[src/rtl/level_3_merge.sv]
// ============================================================================
// level_3_merge : merge-sort stage 3, merges four sorted 4-word runs into two sorted 8-word runs
// Revision      : 1.0
// ============================================================================
`default_nettype none

module level_3_merge #(
  parameter int DATA_WIDTH = 8
) (
  input  logic                     clk,
  input  logic                     rst_n,
  input  logic [16*DATA_WIDTH-1:0] idata,
  input  logic                     ivalid,
  output logic                     busy,
  output logic [16*DATA_WIDTH-1:0] odata,
  output logic                     ovalid
);

  typedef enum logic [0:0] {
    IDLE  = 1'b0,
    MERGE = 1'b1
  } state_t;

  state_t                state;
  logic [DATA_WIDTH-1:0] run_buf   [4][4];
  logic [2:0]            remaining [4];
  logic [2:0]            cnt;
  logic                  take_a    [2];
  logic [DATA_WIDTH-1:0] taken     [2];

  // Lane l merges run 2l (A) against run 2l+1 (B); ties and an empty A both fall to B.
  always_comb begin
    for (int l = 0; l < 2; l++) begin
      take_a[l] = (remaining[2*l+1] == 3'd0) ||
                  ((remaining[2*l] != 3'd0) && (run_buf[2*l][3] > run_buf[2*l+1][3]));
      taken[l]  = take_a[l] ? run_buf[2*l][3] : run_buf[2*l+1][3];
    end
  end

  always_ff @(posedge clk or negedge rst_n) begin
    if (!rst_n) begin
      state  <= IDLE;
      busy   <= 1'b0;
      ovalid <= 1'b0;
      odata  <= '0;
      cnt    <= 3'd0;
      for (int r = 0; r < 4; r++) begin
        remaining[r] <= 3'd0;
        for (int j = 0; j < 4; j++) run_buf[r][j] <= '0;
      end
    end else if (state == IDLE) begin
      ovalid <= 1'b0;
      if (ivalid) begin
        for (int r = 0; r < 4; r++) begin
          remaining[r] <= 3'd4;
          for (int j = 0; j < 4; j++) run_buf[r][j] <= idata[(4*r+j)*DATA_WIDTH +: DATA_WIDTH];
        end
        cnt   <= 3'd0;
        busy  <= 1'b1;
        state <= MERGE;
      end
    end else begin
      for (int l = 0; l < 2; l++) begin
        // Consume the head of the chosen run: shift toward index 3, zero fill at index 0.
        for (int r = 2*l; r < 2*l + 2; r++) begin
          if ((r == 2*l) == take_a[l]) begin
            run_buf[r][3] <= run_buf[r][2];
            run_buf[r][2] <= run_buf[r][1];
            run_buf[r][1] <= run_buf[r][0];
            run_buf[r][0] <= '0;
            remaining[r]  <= remaining[r] - 3'd1;
          end
        end
        odata[l*8*DATA_WIDTH +: 8*DATA_WIDTH] <=
          {odata[l*8*DATA_WIDTH +: 7*DATA_WIDTH], taken[l]};
      end
      cnt <= cnt + 3'd1;
      if (cnt == 3'd7) begin
        ovalid <= 1'b1;
        busy   <= 1'b0;
        state  <= IDLE;
      end
    end
  end

endmodule

`default_nettype wire

[config.mk]
export PLATFORM = ihp-sg13g2
export DESIGN_NAME = level_3_merge
export DESIGN_NICKNAME = d
export VERILOG_FILES = /design/src/rtl/level_3_merge.sv
export SDC_FILE = /design/constraint.sdc
export NUM_CORES = 1
export LEC_CHECK = 0
export ABC_CLOCK_PERIOD_IN_PS = 1650
export BUFFER_PORTS_ARGS = -buffer_cell sg13g2_buf_2
export CAP_MARGIN = 20
export CORE_MARGIN = 25
export CORE_UTILIZATION = 56
export CTS_CLUSTER_DIAMETER = 200
export DETAILED_ROUTE_END_ITERATION = 12
export PLACE_DENSITY = 0.79
export SLEW_MARGIN = 20
export SYNTH_ARGS = -nofsm -noshare
export SYNTH_HDL_FRONTEND = slang
export SYNTH_SLANG_ARGS = --single-unit
[constraint.sdc]
create_clock -name clk -period 1.65 [get_ports clk]
set_input_delay 0.165 -clock clk [delete_from_list [all_inputs] [get_ports clk]]
set_output_delay 0.165 -clock clk [all_outputs]
set_load 0.005 [all_outputs]
==> results of run 1 <==
-- per-layer routing --
metal   track usage [%]  vias up  wire length (um)
Metal1                -     4925                 -
Metal2            23.99     4418             25640
Metal3            16.39      208             22950
Metal4           0.1802        2              1300
Metal5                0        -                 6
-- worst max-delay path, stage by stage (launching register included) --
cell      delay (ns)
dfrbpq_2        0.19
nor2b_2         0.10
a221oi_1        0.16
a221oi_1        0.15
a221oi_1        0.24
a21o_2          0.26
a21oi_2         0.12
buf_2           0.13
a221oi_1        0.16
-- registers in the layout, indices dropped and copies added (netlist names) --
register	cells
ovalid	1
cnt	3
busy	1
run_buf	128
state	1
odata	128
remaining	12
-- per-stage QoR --
| step | worst slack, ns | setup TNS [ns] | area [um^2] |
|---|---|---|---|
| 5_1_grt | -0.07623 | -2.288 | 28590 |
| 3_3_place_gp | 0.08279 | 0 | 26180 |
| 3_5_place_dp | 0.02096 | 0 | 26180 |
| 2_1_floorplan | 0.2258 | 0 | 23410 |
| 6_report | -0.003421 | -0.003421 | 28590 |
| 4_1_cts | 0.02913 | 0 | 28340 |
-- timing repair --
item	CTS	global route
pin swaps	1	12
hold endpoints to repair	5	0
endpoints found under the setup margin	2	112
hold buffers	5	0
resized for setup	0	35
setup buffers	1	12
-- logic make-up (layout without fill, tap and decap cells) --
logic type / after synthesis / in the layout / synth area share, %
AND/OR/NAND/NOR: 238 / 238 / 8.672
AO/OA/AOI/OAI: 198 / 198 / 9.331
buffers and inverters: 140 / 556 / 5.634
multiplexers: 233 / 233 / 18.10
XOR/XNOR: 15 / 15 / 0.9300
flip-flops: 274 / 274 / 57.34
-- worst max path at each step --
stage	startpoint	endpoint	slack [ns]	cells after the start
floorplan	run_buf[33]$_DFFE_PN0P_	odata[69]$_DFFE_PN0P_	0.23	9
global placement	run_buf[1]$_DFFE_PN0P_	run_buf[30]$_DFFE_PN0P_	0.08	9
detailed placement	run_buf[33]$_DFFE_PN0P_	run_buf[1]$_DFFE_PN0P_	0.02	9
CTS	run_buf[33]$_DFFE_PN0P_	odata[68]$_DFFE_PN0P_	0.03	8
global route	run_buf[33]$_DFFE_PN0P_	run_buf[5]$_DFFE_PN0P_	-0.08	8
finish	run_buf[33]$_DFFE_PN0P_	run_buf[20]$_DFFE_PN0P_	-0.003	8
-- power groups by stage --
stage	sequential [mW]	combinational [mW]	clock [mW]
global route	15.0	12.6	6.24
floorplan	14.3	8.52	0
finish	14.8	11.6	5.97
global placement	14.7	10.7	0
detailed placement	14.8	10.9	0
CTS	14.8	11.1	6.00
-- cell type report --
type	instances	area, um^2
flip-flops and latches	274	13440
fillers	1711	12280
multi-input cells	684	8704
repair buffers	446	4042
clock buffers	50	2072
inverters	60	328.4
-- synthesized netlist by cell type, types with 16 or more instances --
library cell	number
and2_1	42
a221oi_1	61
dfrbpq_1	274
nand2b_1	16
buf_1	55
inv_1	60
a21oi_1	82
mux2_1	228
nor2_1	67
nand2_1	46
nand3_1	21
o21ai_1	41
==> summary.md, run 1 <==
| Metric | Value |
|---|---|
| Status | complete, but fails checks |
| Violated checks | setup timing |
| Root Driver | buf_8 |
| Row cnt | 53 |
| Relative slew slack | 86.55% |
| Internal Pwr Total | 23.85 mW |
| Via density | 6.310 |
| P_leak | 1013 nW |
| Max Fanout on Critical Path | 8 |
| GPL Wtd Cong | 0.5948 |
| Reg-to-Reg End | run_buf[20]$_DFFE_PN0P_ |
| DRT iter0 DRCs | 568 |
| Sw Ratio | 26.34% |
| Vias in the first global route | 10.04k |
| Inserted Diodes | 0 |
| Commonest non-fill, non-tap cell in the layout | buf_2 |
| Max Freq | 604.8 MHz |
| Post-synthesis area per instance | 21.32 um^2 |
| Hpwl dp | 38.49 mm |
| Clock Skew | 0.008275 ns |
| Switch Pwr | 8.529 mW |
| Synthesis Warnings | 1 |
| Clock Latency Late Sink | 0.31 ns |
| Sequential Power Share | 45.7% |
| Power Dens Cells | 1133 nW/um^2 |
| Syn Std Cell Area | 23,410 um^2 |
| Hold Startpoint | idata[96] |
| Total wire length | 49.90 mm |
| Largest net degree at the start of global routing | 9 |
| VDD IR max | 25.19 mV |
| Area delta synth->final | 22.12% |
| Reg2Reg Launch Point | run_buf[33]$_DFFE_PN0P_ |
| Hold Path Sink | run_buf[24]$_DFFE_PN0P_ |
| Worst hold path stage count | 3 |
| WHS | 0.02273 ns |
| Most frequent cells in the layout | buf_2 (279), dfrbpq_1 (263), mux2_1 (228) |
| RSZ-0062 raised after global routing | true |
| Critical Path Source Type | flop |
| Final core occ | 69.95% |
| Comb power frac | 35.9% |
| Cell taking the most area after synthesis | dfrbpq_1 |
| Worst Reg-to-Reg Cells | 8 |
| Initial core utilization | 57.28% |
| Setup CP Type | flop to flop |
| Share of the synthesized area in the top cell type | 57.34% |
| First-pass GRT wire length | 74.97 mm |
| Ranking of synthesized cells by area | dfrbpq_1 (57%), mux2_1 (18%), a221oi_1 (3.8%) |
| Finished Layout Cells | 1,514 |
| Count of final setup violators | 1 |
| Syn nets | 1,229 |
| Share of cells above drive strength 1 | 25.17% |
| Die H | 254.5 um |
| Core Area | 40,870 um^2 |
| WP data required | 1.80 ns |
| Via count | 9,553 |
| Worst-path clk slew | 0.03 ns |
| Die area | 64,750 um^2 |
| Clock Power Share | 18.5% |
| Sequential area share after synthesis | 57.34% |
| Die W | 254.5 um |
| Post-route setup slack | -0.003421 ns |
| Total GRT Usage | 9.947% |
| Hold Crit Class | primary input to flop |
| Gr ovfl total | 0 |
| Count of different cell masters after synthesis | 36 |
| CP Capture Type | flop |
| Drt wl/cell | 32.96 um |
| Initial antenna violation count | 0 |
| Drt drc | 0 |
| Max Root-Sink Buffers | 3 |
| Min cycle time layout | 1.653 ns |
| # Taps | 0 |
| Reg2Reg Setup Slack | -0.003 ns |
| First-pass DRT Iterations | 5 |
| Placed Cells | 1,446 |
| Mapped Cells | 1,098 |
| TritonCTS Sinks | 274 |
| Nets@finish | 1,641 |
| Synth Flop Type | dfrbpq_1 |
| # IOs | 261 |
| Port Buffers | 260 |
| TritonCTS buffer count | 44 |
| TritonCTS clock tree | built |
| Arr. time, crit path | 1.81 ns |
| Flops & latches, synth | 274 |
| Crit share post-route | 100.2% |
| Total power | 32.38 mW |
| Pins over their fanout limit | 0 |
| CTS H-tree depth | 3 |
| Fin. Hold Viols | 0 |
| Worst slew pin tran | 0.3374 ns |
| Detail Route Antenna Nets | 0 |
| Max-Cap Viols | 0 |
| Slew Limit Fails | 0 |
(Power assumes the default switching activity.)
==> run 2, diff against run 1 <==
--- a/config.mk
+++ b/config.mk
@@ -7,12 +7,14 @@
 export LEC_CHECK = 0
 export ABC_CLOCK_PERIOD_IN_PS = 1650
 export BUFFER_PORTS_ARGS = -buffer_cell sg13g2_buf_2
-export CAP_MARGIN = 20
+export CAP_MARGIN = 40
 export CORE_MARGIN = 25
 export CORE_UTILIZATION = 56
+export CTS_BUF_LIST = sg13g2_buf_8 sg13g2_buf_16
 export CTS_CLUSTER_DIAMETER = 200
 export DETAILED_ROUTE_END_ITERATION = 12
 export PLACE_DENSITY = 0.79
+export SETUP_SLACK_MARGIN = 0.4
 export SLEW_MARGIN = 20
 export SYNTH_ARGS = -nofsm -noshare
 export SYNTH_HDL_FRONTEND = slang
==> run 2 against run 1 <==
  * The flow still finishes with violations (setup timing)
  * Largest power group is now combinational cells
  * Clock power barely moved
  * Sequential cell count did not move
  * Critical path depth rose by 2
  * Non-clock buffer count rose by 50
  * Cell area rose by 5.3%
  * Cell count rose by 3.3%
  * Via count rose by 5.4%
  * Routed wire length rose by 5.2%
  * Sequential power barely moved
  * Combinational power rose by 32%
  * Die area did not move
  * Sequential share of layout area fell by 2.3 points
==> summary.md, run 2 (synthesis results as in run 1) <==
| Metric | Value |
|---|---|
| Fin. Hold Viols | 0 |
| Share of cells above drive strength 1 | 30.12% |
| Slew Limit Fails | 0 |
| Port Buffers | 260 |
| Worst-path clk slew | 0.03 ns |
| TritonCTS buffer count | 44 |
| Post-DP Area | 26,260 um^2 |
| Fill cells | 1,590 |
| Drt drc | 0 |
| Worst Reg-to-Reg Cells | 10 |
| CP bufs+invs | 3 |
| Max Freq | 582.1 MHz |
| DRT iter0 DRCs | 610 |
| Violated checks | setup timing |
| CTS H-tree depth | 3 |
| Core Area | 40,870 um^2 |
| Min cycle time layout | 1.718 ns |
| Largest net degree at the start of global routing | 9 |
| First-pass DRT Iterations | 5 |
| Die area | 64,750 um^2 |
| Hold Path Sink | run_buf[30]$_DFFE_PN0P_ |
| Drt wl/cell | 33.57 um |
| CP peak stage delay | 0.20 ns |
| P_leak | 962.8 nW |
| Worst path slowest cell | dfrbpq_2 |
| Root Driver | buf_8 |
| Clock Latency Late Sink | 0.31 ns |
| TritonCTS clock tree | built |
| Status | complete, but fails checks |
| Row cnt | 53 |
| VDD IR max | 20.40 mV |
| Critical Path Source Type | flop |
| Post-route setup slack | -0.06780 ns |
| Count of final setup violators | 22 |
| # IOs | 261 |
| Pre-CTS setup slack | -0.04538 ns |
| Clock Skew | 0.01122 ns |
| Max-Cap Viols | 0 |
| # Taps | 0 |
| Hpwl dp | 38.43 mm |
| CP Cell Sequence | nand2b_1 -> nand3_1 -> a221oi_1 -> a221oi_1 -> buf_1 -> a21oi_2 -> nor2_2 -> buf_8 -> buf_2 -> a221oi_1 |
| Total GRT Usage | 10.16% |
| Max Root-Sink Buffers | 3 |
| Most frequent cells in the layout | buf_2 (292), dfrbpq_1 (254), mux2_1 (228) |
| Nets@finish | 1,691 |
| TritonCTS Sinks | 274 |
| Die W | 254.5 um |
| Detail Route Antenna Nets | 0 |
| Power Dens Cells | 1198 nW/um^2 |
| WHS | 0.03985 ns |
| Pins over their fanout limit | 0 |
| Gr ovfl total | 0 |
| CP top delay family | compound AO/OA/AOI/OAI gates |
| First-pass GRT wire length | 77.11 mm |
| Reg-to-Reg End | run_buf[9]$_DFFE_PN0P_ |
| Arr. time, crit path | 1.86 ns |
| Relative slew slack | 85.97% |
| RSZ-0062 raised after global routing | true |
| GPL Wtd Cong | 0.5957 |
| TNS Setup | -0.3467 ns |
| Inserted Diodes | 0 |
| Critical Path Most Common Cell | a221oi_1 |
| CP Capture Type | flop |
| Final instance area | 30,110 um^2 |
| Total power | 36.07 mW |
| Total wire length | 52.51 mm |
| Biggest regs | odata x128, run_buf x128, remaining x12 |
| WP data required | 1.79 ns |
| Via density | 6.440 |
| Hold Startpoint | idata[102] |
| Die H | 254.5 um |
| Setup CP Type | flop to flop |
| Worst slew pin tran | 0.3517 ns |
| Reg2Reg Launch Point | run_buf[39]$_DFFE_PN0P_ |
| Initial antenna violation count | 0 |
| Vias in the first global route | 10.44k |
| Crit share post-route | 104.1% |
| Worst hold path stage count | 3 |
| Max Fanout on Critical Path | 7 |
| Commonest non-fill, non-tap cell in the layout | buf_2 |
| Reg2Reg Setup Slack | -0.07 ns |
| Area delta synth->final | 28.61% |
| Via count | 10.07k |
| Hold Crit Class | primary input to flop |
| Initial core utilization | 57.28% |
## run 2: cell types whose count changed in the layout (fill, tap and decap cells not counted), moves of 13 or more
cell	before	now
buf_2	279	292
buf_16	41	57
buf_8	21	40
a21oi_2	4	28
a21oi_1	80	56
## run 2: through the flow
stage          util, %  std cells
4_1_cts          72.37       1552
3_5_place_dp     64.25       1458
6_report         73.67       1564
2_1_floorplan        -       1098
3_3_place_gp     64.23       1457
5_1_grt          73.67       1564
## run 2: cell type report
| type | instances | area [um^2] | share of cell area [%] |
|---|---|---|---|
| repair buffers | 496 | 5372 | 17.84 |
| clock buffers | 50 | 2072 | 6.882 |
| inverters | 60 | 328.4 | 1.091 |
| flip-flops and latches | 274 | 13460 | 44.70 |
| multi-input cells | 684 | 8876 | 29.48 |
## run 2: power by group
group | switching [mW] | total [mW] | internal, mW
Combinational | 6.01 | 15.3 | 9.28
Clock | 1.97 | 5.96 | 3.99
Sequential | 1.43 | 14.8 | 13.4
## run 2: timing repair
action | CTS | global route
hold buffers | 6 | 0
setup buffers | 38 | 12
hold endpoints to repair | 6 | 0
pin swaps | 59 | 21
endpoints found under the setup margin | 238 | 223
gates resized for setup | 123 | 53
## run 2: worst max path at each step
| stage | startpoint | end | slack (ns) | depth (start not counted) |
|---|---|---|---|---|
| 6_report | run_buf[39]$_DFFE_PN0P_ | run_buf[9]$_DFFE_PN0P_ | -0.07 | 10 |
| 3_5_place_dp | run_buf[6]$_DFFE_PN0P_ | run_buf[16]$_DFFE_PN0P_ | -0.05 | 10 |
| 3_3_place_gp | run_buf[69]$_DFFE_PN0P_ | run_buf[84]$_DFFE_PN0P_ | 0.08 | 8 |
| 4_1_cts | run_buf[68]$_DFFE_PN0P_ | odata[1]$_DFFE_PN0P_ | 0.12 | 9 |
| 2_1_floorplan | run_buf[33]$_DFFE_PN0P_ | run_buf[4]$_DFFE_PN0P_ | 0.24 | 9 |
| 5_1_grt | run_buf[39]$_DFFE_PN0P_ | run_buf[9]$_DFFE_PN0P_ | -0.12 | 10 |
## run 2: worst min-delay path, cell delays in order
cell,delay (ns)
buf_2,0.06
nand2_1,0.03
o21ai_1,0.05
## run 2: routing by layer
metal	track usage [%]	wire length [um]
Metal4	0.4337	2110
Metal2	25.43	27990
Metal3	15.81	22370
Metal5	0	34
==> run 3, diff against run 2 <==
--- a/config.mk
+++ b/config.mk
@@ -5,7 +5,7 @@
 export SDC_FILE = /design/constraint.sdc
 export NUM_CORES = 1
 export LEC_CHECK = 0
-export ABC_CLOCK_PERIOD_IN_PS = 1650
+export ABC_CLOCK_PERIOD_IN_PS = 1700
 export BUFFER_PORTS_ARGS = -buffer_cell sg13g2_buf_2
 export CAP_MARGIN = 40
 export CORE_MARGIN = 25
@@ -14,7 +14,7 @@
 export CTS_CLUSTER_DIAMETER = 200
 export DETAILED_ROUTE_END_ITERATION = 12
 export PLACE_DENSITY = 0.79
-export SETUP_SLACK_MARGIN = 0.4
+export SETUP_SLACK_MARGIN = 0.15
 export SLEW_MARGIN = 20
 export SYNTH_ARGS = -nofsm -noshare
 export SYNTH_HDL_FRONTEND = slang
==> constraint.sdc (replaced) <==
create_clock -name clk -period 1.7 [get_ports clk]
set_input_delay 0.17 -clock clk [delete_from_list [all_inputs] [get_ports clk]]
set_output_delay 0.17 -clock clk [all_outputs]
set_load 0.005 [all_outputs]
==> run 3 against run 2 <==
  * Routed wire length decreased by 3.5%
  * Global-route usage decreased by 0.41 points
  * The run now ends clean
  * Die area unchanged
  * Combinational power decreased by 9%
  * First-iteration DRC count increased by 10%
==> summary.md, run 3 (synthesis results as in run 1) <==
| Metric | Value |
|---|---|
| Critical Path Most Common Cell | a221oi_1 |
| FF/Latch Area | 13,460 um^2 |
| Arr. time, crit path | 1.79 ns |
| Finished Layout Cells | 1,546 |
| Die H | 254.5 um |
| TritonCTS buffer count | 44 |
| Initial antenna violation count | 0 |
| Worst path slowest cell | dfrbpq_2 |
| Status | finished, final reports clean |
| CP Capture Type | flop |
| Total wire length | 50.66 mm |
| Core Area | 40,870 um^2 |
| Power Dens Cells | 1151 nW/um^2 |
| Max-Cap Viols | 0 |
| Share of cells above drive strength 1 | 27.36% |
| Max Freq | 612.1 MHz |
| Total GRT Usage | 9.748% |
| VDD IR max | 25.30 mV |
| CTS H-tree depth | 3 |
| Biggest regs | odata x128, run_buf x128, remaining x12 |
| CP peak stage delay | 0.21 ns |
| Commonest non-fill, non-tap cell in the layout | buf_2 |
| CP Cell Sequence | xnor2_1 -> nand3_1 -> nor4_2 -> a221oi_1 -> buf_1 -> a21oi_2 -> nor2_2 -> buf_2 -> buf_8 -> buf_16 -> a221oi_1 |
| # IOs | 261 |
| CP top delay family | simple AND/OR/NAND/NOR gates |
| Hold Crit Class | primary input to flop |
| TritonCTS Sinks | 274 |
| WP data required | 1.85 ns |
| Largest net degree at the start of global routing | 9 |
| Max Fanout on Critical Path | 8 |
| DRT Metal2 WL | 25.93 mm |
| Min cycle time layout | 1.634 ns |
| Port Buffers | 260 |
| Initial core utilization | 57.28% |
| Die W | 254.5 um |
| First-pass DRT Iterations | 4 |
| Max Root-Sink Buffers | 3 |
| RSZ-0062 raised after global routing | true |
| Crit share post-route | 96.10% |
| Clock Latency Late Sink | 0.31 ns |
| Drt wl/cell | 32.77 um |
| Fin. Hold Viols | 0 |
| Relative slew slack | 86.67% |
| Worst-path clk slew | 0.03 ns |
| Fill cells | 1,623 |
| Count of final setup violators | 0 |
| Most frequent cells in the layout | buf_2 (276), dfrbpq_1 (256), mux2_1 (228) |
| Critical Path Source Type | flop |
| Row cnt | 53 |
| Via density | 6.365 |
| First-pass GRT wire length | 73.93 mm |
| Metal3 routed WL | 23.02 mm |
| Detail Route Antenna Nets | 0 |
| CP bufs+invs | 4 |
| Worst slew pin tran | 0.3343 ns |
| Metal4 WL | 1.707 mm |
| Area delta synth->final | 26.28% |
| Vias in the first global route | 10.01k |
| Setup CP Type | flop to flop |
| Gr ovfl total | 0 |
| # Taps | 0 |
| Slew Limit Fails | 0 |
| Total power | 34.04 mW |
| TritonCTS clock tree | built |
| GPL Wtd Cong | 0.5938 |
| Inserted Diodes | 0 |
| Die area | 64,750 um^2 |
| Placed Cells | 1,448 |
| Root Driver | buf_8 |
| DRT iter0 DRCs | 671 |
| Drt drc | 0 |
| Clock Skew | 0.007772 ns |
| Via count | 9,840 |
| Reg2Reg Setup Slack | 0.07 ns |
| Hpwl dp | 38.80 mm |
| Pins over their fanout limit | 0 |
| Nets@finish | 1,673 |
| P_leak | 983.2 nW |
| Multi-input logic area | 8816 um^2 |
[run 3: changes by cell type in the layout (fill, tap and decap cells not counted), moves of 2 or more]
cell,delta
buf_8,-11
dfrbpq_2,-2
buf_1,+19
nor2b_1,+2
a21oi_2,-11
a21oi_1,+11
buf_16,-2
buf_4,-4
nor2b_2,-2
buf_2,-16
dlygate4sd3_1,-4
dfrbpq_1,+2
[run 3: routing by layer]
metal   vias to the layer above  part of all wire, %  GRT usage [%]
Metal1                     4999                    -              -
Metal4                        4                  3.4         0.2602
Metal5                        -               0.0059              0
Metal2                     4613                   51          23.29
Metal3                      224                   45          16.17
[run 3: metrics by stage]
step	area [um^2]	setup TNS (ns)	hold slack (ns)	util, %	setup WS [ns]
after floorplan	23410	0	0.2656	-	0.2758
after global placement	26120	0	0.2837	63.92	0.04735
after detailed placement	26120	-0.03449	0.2877	63.92	-0.01335
after CTS	28510	0	0.001040	69.76	0.1398
after global routing	29560	-1.259	0.003220	72.34	-0.08268
final	29560	0	0.02618	72.34	0.06636
[run 3: layout make-up]
| class | instances | area share [%] |
|---|---|---|
| flip-flops and latches | 274 | 45.51 |
| multi-input cells | 684 | 29.82 |
| repair buffers | 478 | 16.55 |
| clock buffers | 50 | 7.009 |
| inverters | 60 | 1.111 |
[run 3: worst paths after layout]
| kind | depth (start not counted) | startpoint | to |
|---|---|---|---|
| setup / recovery | 11 | run_buf[36]$_DFFE_PN0P_ | run_buf[10]$_DFFE_PN0P_ |
| hold / removal | 3 | idata[97] | run_buf[25]$_DFFE_PN0P_ |
| setup reg to reg | 11 | run_buf[36]$_DFFE_PN0P_ | run_buf[10]$_DFFE_PN0P_ |
| hold reg to reg | 2 | run_buf[30]$_DFFE_PN0P_ | run_buf[22]$_DFFE_PN0P_ |
| max in group asynchronous | 4 | rst_n | odata[81]$_DFFE_PN0P_ |
| min in group asynchronous | 2 | rst_n | run_buf[5]$_DFFE_PN0P_ |
[run 3: power by group]
part	switching, mW	internal [mW]
Combinational	5.64	8.28
Clock	1.91	3.88
Sequential	1.34	13.0
[run 3: worst reg2reg max path, delay by kind of cell (launching register included)]
family,cells,stage delay [ns]
DFF,1,0.21
buffers and inverters,4,0.34
and+or+nand+nor,3,0.43
xor gates and xnor gates,1,0.13
AOI/OAI and AO/OA,3,0.36
[run 3: repair_timing]
item | 4_1_cts | 5_1_grt
setup buffers | 12 | 34
pin swaps | 13 | 60
gates resized for setup | 42 | 96
setup endpoints to repair | 124 | 150
hold buffers | 2 | 0
hold endpoints to repair | 2 | 0
